==> config.mk <==
export PLATFORM = asap7
export DESIGN_NAME = reg_ctx_engine
export DESIGN_NICKNAME = d
export VERILOG_FILES = /design/src/rtl/reg_ctx_engine.sv
export SDC_FILE = /design/constraint.sdc
export NUM_CORES = 1
export LEC_CHECK = 0
export BUFFER_PORTS_ARGS = -buffer_cell BUFx4_ASAP7_75t_R
export CAP_MARGIN = 20
export CORE_ASPECT_RATIO = 0.5
export CORE_UTILIZATION = 49
export CORNER = TC
export CTS_CLUSTER_DIAMETER = 5
export DETAILED_ROUTE_END_ITERATION = 8
export PLACE_DENSITY = 0.91
export SLEW_MARGIN = 20
export SYNTH_ARGS = -nofsm -noshare
export SYNTH_HDL_FRONTEND = slang
export SYNTH_SLANG_ARGS = --single-unit
==> constraint.sdc <==
# times in ps, capacitances in fF
create_clock -name clk -period 277 [get_ports clk]
set_input_delay 27.7 -clock clk [delete_from_list [all_inputs] [get_ports clk]]
set_output_delay 27.7 -clock clk [all_outputs]
set_load 2 [all_outputs]
==> src/rtl/reg_ctx_engine.sv <==
// Register-context save/restore sequencer: walks the register file and
// streams it to data memory (save) or back from data memory (restore).
module reg_ctx_engine #(
   parameter int NUM_REGS = 8,
   parameter int REG_AW   = 3,
   parameter int DW       = 8,
   parameter int AW       = 8
) (
   input  logic              clk,
   input  logic              reset,
   input  logic              start,
   input  logic              mode,
   input  logic [AW-1:0]     base_addr,
   output logic              busy,
   output logic              done,
   output logic [REG_AW-1:0] rf_src,
   output logic              rf_read_en,
   input  logic [DW-1:0]     rf_rdata,
   output logic [REG_AW-1:0] rf_dest,
   output logic [DW-1:0]     rf_wdata,
   output logic              rf_write_en,
   output logic [AW-1:0]     mem_addr,
   output logic [DW-1:0]     mem_wdata,
   output logic              mem_write_en,
   input  logic [DW-1:0]     mem_rdata
);

   typedef enum logic [1:0] {
      IDLE,
      SAVE,
      RESTORE,
      DONE
   } state_t;

   localparam logic [REG_AW:0] LAST_SAVE = (REG_AW+1)'(NUM_REGS - 1);
   localparam logic [REG_AW:0] LAST_RST  = (REG_AW+1)'(NUM_REGS);

   state_t          state, state_nx;
   logic [REG_AW:0] idx, idx_nx;
   logic [AW-1:0]   base, base_nx;

   always_ff @(posedge clk or posedge reset) begin
      if (reset) begin
         state <= IDLE;
         idx   <= '0;
         base  <= '0;
      end else begin
         state <= state_nx;
         idx   <= idx_nx;
         base  <= base_nx;
      end
   end

   always_comb begin
      state_nx     = state;
      idx_nx       = idx;
      base_nx      = base;
      busy         = 1'b0;
      done         = 1'b0;
      rf_src       = '0;
      rf_read_en   = 1'b0;
      rf_dest      = '0;
      rf_wdata     = '0;
      rf_write_en  = 1'b0;
      mem_addr     = '0;
      mem_wdata    = '0;
      mem_write_en = 1'b0;
      unique case (state)
         IDLE: begin
            if (start) begin
               base_nx  = base_addr;
               idx_nx   = '0;
               state_nx = mode ? RESTORE : SAVE;
            end
         end
         SAVE: begin
            busy         = 1'b1;
            rf_src       = REG_AW'(idx);
            rf_read_en   = 1'b1;
            mem_addr     = base + AW'(idx);
            mem_wdata    = rf_rdata;
            mem_write_en = 1'b1;
            idx_nx       = idx + 1'b1;
            if (idx == LAST_SAVE) begin
               state_nx = DONE;
            end
         end
         RESTORE: begin
            busy = 1'b1;
            if (idx < LAST_RST) begin
               mem_addr = base + AW'(idx);
            end
            // memory data lags its address by a cycle, so writes trail by one index
            if (idx != '0) begin
               rf_dest     = REG_AW'(idx - 1'b1);
               rf_wdata    = mem_rdata;
               rf_write_en = 1'b1;
            end
            idx_nx = idx + 1'b1;
            if (idx == LAST_RST) begin
               state_nx = DONE;
            end
         end
         DONE: begin
            done     = 1'b1;
            idx_nx   = '0;
            state_nx = IDLE;
         end
         default: begin
            state_nx = IDLE;
         end
      endcase
   end

endmodule

==> results.yml, run 1 <==
yosys:
  synth_area_sq_um: 18.5
  ys_seq_elements: 14
  syn_area_per_cell_sq_um: 0.127
  ys.warnings.count: 1
  netlist_instances: 145
  ys_types: 33
  yosysSeqAreaShare: 0.288
die:
  fp.dieH_um: 6.34
  rows: 15
  initial_core_util: 0.527
  die_w_um: 10.7
  die-area_sq_um: 67.7
  ios: 63
  coreArea_sq_um: 35.0
global_routing:
  busiest_layer: "M3"
  use_m4: 0.0305
  m2_usage: 0.185
  grt_use_m3: 0.198
  grt_overflow: 0
  grt_max_degree: 16
  grt_pass1_wl_um: 805
  grt_pass1_vias: 1730
  track_usage: 0.0927
sta:
  fmax_mhz: 3310
  worst_clock_skew_ps: 4.81
  holdWs_ps: 7.47
  fin_crit_sh: 1.09
  drv_slew: 0
  finalSetupViolCount: 19
  hold_violations: 0
  final.setup.worst_slack_ps: -24.9
  rsz0062_at_grt: "true"
  relSlewSlack: 0.630
  worstMarginPinSlew_ps: 118
  min_period_ps: 302
detailed_routing:
  vias_per_cell: 6.47
  drc: 0
  drt-total-wl_um: 553
  vias: 1805
  firstDrtPassIters: 4
  routedWlPerCell_um: 1.98
  drtIter0Drc: 34
  antenna_left: 0
clock_tree:
  cts_sinks: 14
  cts-root-buf: "BUFx2"
  cts_tree: "done"
  clk_latency_ps: 46
  htree_num_levels: 1
  path_clk_slew_ps: 30
  cts.path.max_buffers: 2
  cts_buffers: 3
flow_run:
  drv_cap: 0
layout:
  nFillCells: 125
  area_growth_pct: 62.8
  utilization: 0.859
  final_cells: 279
  diodes: 0
  drive_gt1_frac: 0.614
  nNetsFinal: 278
setup_path:
  cp.buffers_inverters: 1
  crit_slowest_cell: "DFFASRHQNx1"
  crit_arrival_ps: 274
  r2r-start: "idx[0]"
  crit_path_end_kind: "output pin"
  startpoint: "base[2]"
  critical_path.startpoint_type: "flop"
  cp_max_fo: 4
  path_cells: "AOI22x1 -> AOI211x1 -> OR4x1 -> AND3x2 -> BUFx6f"
  cp_slowest_stage_delay_ps: 80
  cp_top_family: "flip-flops"
  critPathRequiredTime_ps: 249
  criticalPathCategory: "reg -> out"
place:
  dpl.hpwl_um: 352
  place.gp.congestion: 0.526
  dp.cells: 250
  portBuffers: 62
  place_ws_ps: 10.8
power_and_ir_drop:
  p_leak_nw: 29.9
  ir_drop_mv: 7.99
  powerDensity_nw_per_um2: 32400
status:
  status: "complete, but fails checks"
  violations: "setup timing"
worst_hold_path:
  worstHoldPathType: "in -> reg"
  hp-start: "base_addr[1]"
==> layer usage <==
layer / vias to the layer above / wire length, um
M1: 677 / -
M2: 947 / 180
M3: 136 / 280
M4: 45 / 57
M5: 0 / 34
M6: 0 / 0
M7: - / 0
==> what timing repair did <==
item | 4_1_cts | 5_1_grt
cloned | 1 | 0
hold buffers | 0 | 0
pin swaps | 30 | 13
setup endpoints to repair | 21 | 38
gates resized for setup | 31 | 22
setup buffers | 20 | 5
==> cells in the mapped netlist (all sizes together) <==
cell / number / share of area
DFFASRHQN: 14 / 0.29
OAI22: 2 / 0.016
OR2: 1 / 0.0047
OR4: 2 / 0.011
AO31: 3 / 0.038
OR3: 8 / 0.038
AO211: 1 / 0.013
BUF: 12 / 0.079
NOR2: 6 / 0.032
OA211: 1 / 0.0063
OA21: 9 / 0.050
AO21: 5 / 0.024
OAI21: 4 / 0.025
AND4: 1 / 0.0055
INV: 15 / 0.039
AO22: 1 / 0.0071
AO32: 1 / 0.0063
NAND2: 14 / 0.066
AND3: 18 / 0.088
XOR2: 2 / 0.017
XNOR2: 5 / 0.043
AND2: 15 / 0.071
AOI21: 2 / 0.013
AOI211: 1 / 0.0095
TIEHI: 1 / 0.0024
AOI22: 1 / 0.0079
==> state kept, by name, summed over array words and instances, names as in the netlist <==
name and cells:
state 2, idx 4, base 8
==> cells in the final DEF (no fill, tap or decap), drive strengths merged <==
| master | synthesis | routed |
|---|---|---|
| OAI22 | 2 | 2 |
| OAI21 | 4 | 4 |
| AO211 | 1 | 1 |
| OR2 | 1 | 1 |
| AND4 | 1 | 1 |
| AND2 | 15 | 15 |
| OA211 | 1 | 1 |
| AOI21 | 2 | 3 |
| TIEHI | 1 | 14 |
| INV | 15 | 15 |
| XNOR2 | 5 | 5 |
| AO21 | 5 | 5 |
| NAND2 | 14 | 14 |
| AOI211 | 1 | 1 |
| OA21 | 9 | 9 |
| OR3 | 8 | 8 |
| AOI22 | 1 | 1 |
| AO32 | 1 | 1 |
| XOR2 | 2 | 2 |
| OR4 | 2 | 2 |
| BUF | 12 | 102 |
| AO31 | 3 | 3 |
| DFFASRHQN | 14 | 14 |
| AND3 | 18 | 18 |
| AO22 | 1 | 1 |
| NOR2 | 6 | 6 |
==> power breakdown <==
group,leakage [nW],internal [mW],switching [mW],total [mW]
logic,27.0,0.463,0.335,0.799
clock network,0.443,0.0232,0.0212,0.0444
registers,2.50,0.100,0.0313,0.131
total,29.9,0.586,0.388,0.974
==> worst paths after layout <==
kind	end	slack (ps)	cells after the start
max in group asynchronous	base[4]	238	2
max	mem_addr[5]	-25	5
min reg2reg	base[6]	74	2
min in group asynchronous	state[0]	11	2
max reg2reg	state[1]	-0.4	7
min	base[1]	7	2
==> metrics by stage <==
stage | cell area [sq um] | total power [mW] | setup TNS [ps]
floorplan | 19.0 | 0.581 | 0
global placement | 25.8 | 0.740 | 0
detailed placement | 25.8 | 0.749 | 0
CTS | 29.1 | 0.914 | -101
global route | 30.0 | 1.00 | -327
finish | 30.0 | 0.974 | -193
==> logic make-up after synthesis <==
logic type | count (synthesis) | synth area share
AO/OA/AOI/OAI | 31 | 0.215
XOR/XNOR | 7 | 0.0608
buffers and inverters | 27 | 0.118
flip-flops | 14 | 0.288
other | 1 | 0.00237
AND/OR/NAND/NOR | 65 | 0.317
==> area by class of cell <==
cell class | count | area, sq um | share of cell area
inverters | 15 | 0.758 | 0.0252
clock buffers | 4 | 0.394 | 0.0131
tie cells | 14 | 0.612 | 0.0204
flip-flops and latches | 14 | 5.31 | 0.177
multi-input cells | 104 | 11.4 | 0.380
repair buffers | 98 | 10.7 | 0.356
well taps | 30 | 0.875 | 0.0291
No activity file was read; power rests on OpenSTA's default activity.
==> run 2: changes to the inputs <==
--- a/config.mk
+++ b/config.mk
@@ -8,11 +8,11 @@
 export BUFFER_PORTS_ARGS = -buffer_cell BUFx4_ASAP7_75t_R
 export CAP_MARGIN = 20
 export CORE_ASPECT_RATIO = 0.5
-export CORE_UTILIZATION = 49
+export CORE_UTILIZATION = 45
 export CORNER = TC
 export CTS_CLUSTER_DIAMETER = 5
 export DETAILED_ROUTE_END_ITERATION = 8
-export PLACE_DENSITY = 0.91
+export PLACE_DENSITY = 0.85
 export SLEW_MARGIN = 20
 export SYNTH_ARGS = -nofsm -noshare
 export SYNTH_HDL_FRONTEND = slang
==> run 2 against run 1 <==
  * The run still ends with setup timing unresolved
  * Register-to-register slack worse by 2 ps
  * Die area rose by 6.6%
  * Global-route usage fell by 0.92 points
  * Cell area is 1.1% lower
  * Total power shrank 3.0%
  * Clock skew is 2.6 ps lower
  * Critical path type unchanged
  * Largest cell class unchanged
==> results.yml, run 2 (synthesis results as in run 1) <==
status:
  status: "complete, but fails checks"
  violations: "setup timing"
worst_hold_path:
  min_delay_path_depth: 2
  hp-start: "base_addr[5]"
  worstHoldPathType: "in -> reg"
layout:
  final_cells: 279
  drive_gt1_frac: 0.603
  area_growth_pct: 61.0
  reg_top3: "base (8), idx (4), state (2)"
  nNetsFinal: 277
  diodes: 0
  layout_common_cells: "BUFx4 (43), BUFx3 (29), BUFx6f (20)"
  largest_reg_flops: 8
  utilization: 0.763
  final_common_cell: "BUFx4"
  regMostFlops: "base"
clock_tree:
  cts_buffers: 3
  cts-root-buf: "BUFx2"
  path_clk_slew_ps: 24
  clk_latency_ps: 41
  htree_num_levels: 1
  cts_hold_buf: 0
  cts_sinks: 14
  cts.path.max_buffers: 2
  cts_tree: "done"
die:
  die-area_sq_um: 72.2
  die_w_um: 11.1
  rows: 16
  coreArea_sq_um: 39.0
  fp.dieH_um: 6.53
  ios: 63
  initial_core_util: 0.474
place:
  dp.cells: 252
  place.gp.congestion: 0.533
  portBuffers: 62
  place_ws_ps: 12.7
  dpl.hpwl_um: 351
sta:
  relSlewSlack: 0.645
  worst_clock_skew_ps: 2.17
  final.setup.worst_slack_ps: -24.3
  worstMarginPinSlew_ps: 114
  fin_setup_tns_ps: -126
  fin_crit_sh: 1.09
  min_period_ps: 301
  drv_slew: 0
  hold_violations: 0
  finalSetupViolCount: 14
  fmax_mhz: 3320
  rsz0062_at_grt: "true"
setup_path:
  crit_slowest_cell: "DFFASRHQNx1"
  cp_max_fo: 4
  startpoint: "base[1]"
  rr_endpoint: "state[1]"
  criticalPathCategory: "reg -> out"
  critPathRequiredTime_ps: 249
  crit_arrival_ps: 274
  setup.worst_path.end: "mem_addr[7]"
  reg2reg_slack_ps: -2
  r2r-start: "idx[0]"
  crit_path_end_kind: "output pin"
  cp.buffers_inverters: 1
  cp_top_family: "flip-flops"
  path_cells: "AOI22x1 -> AOI211x1 -> OR4x1 -> AND3x2 -> BUFx6f"
  crit_cells: 5
  rr_worst_depth: 7
  critical_path.startpoint_type: "flop"
  cp_slowest_stage_delay_ps: 78
global_routing:
  grt_overflow: 0
  grt_pass1_vias: 1725
  grt_max_degree: 17
  track_usage: 0.0835
  grt_pass1_wl_um: 781
detailed_routing:
  drc: 0
  drt-m2-wl_um: 166
  routed-wl-m3_um: 247
  m4_length_um: 51
  routed.top_layer: "M5"
  antenna_left: 0
  vias: 1756
  drt-total-wl_um: 496
  drtIter0Drc: 26
  firstDrtPassIters: 3
  routedWlPerCell_um: 1.78
  vias_per_cell: 6.29
power_and_ir_drop:
  ir_drop_mv: 8.76
  powerDensity_nw_per_um2: 31800
  p_leak_nw: 28.9
  p_total_uw: 945
flow_run:
  drv_cap: 0
-- run 2: cell types whose count changed in the layout (fill, tap and decap cells not counted), sizes merged --
cell  previous run  this run
BUF            102       100
-- run 2: cell type report --
cell class                      instances  area, sq um
Sequential cell                        14         5.31
Tap cell                               32        0.933
Timing Repair Buffer                   97         10.6
Inverter                               15        0.729
Clock buffer                            3        0.219
Tie cell                               14        0.612
Fill cell                             181         9.24
Multi-Input combinational cell        104         11.3
-- run 2: metal layers --
layer  vias to the layer above  global-route usage
M1                         674                   -
M2                         928               0.165
M3                         113               0.173
M4                          41              0.0369
M5                           0              0.0330
M6                           0                   0
M7                           -                   0
-- run 2: where the power goes --
part / switching [mW] / internal, mW / leakage (nW) / total (mW)
logic: 0.323 / 0.458 / 26.2 / 0.782
clock network: 0.0177 / 0.0112 / 0.205 / 0.0289
registers: 0.0341 / 0.100 / 2.50 / 0.134
-- run 2: worst reg2reg max path, delay by kind of cell (launching register included) --
kind                   cells  stage delay (ps)
AOI/OAI and AO/OA          1               41
and+or+nand+nor            3               78
DFF                        1               74
buffers and inverters      3               72
-- run 2: how the worst min path moves through the flow --
stage | end | slack, ps
after floorplan | base[0] | 35
final | base[5] | 13
after global placement | base[6] | 62
after global routing | base[5] | 10
after CTS | base[3] | 14
after detailed placement | base[3] | 63
-- run 2: what timing repair did --
item | CTS | global route
endpoints found under the setup margin | 20 | 31
gates cloned | 1 | 0
setup buffers | 18 | 8
pin swaps | 27 | 13
resized for setup | 32 | 15
-- run 2: through the flow --
stage	hold slack (ps)	cell area, sq um
finish	13.2	29.7
global route	9.76	29.7
CTS	13.8	28.8
detailed placement	62.5	25.9
global placement	62.3	25.9
floorplan	35.3	19.0
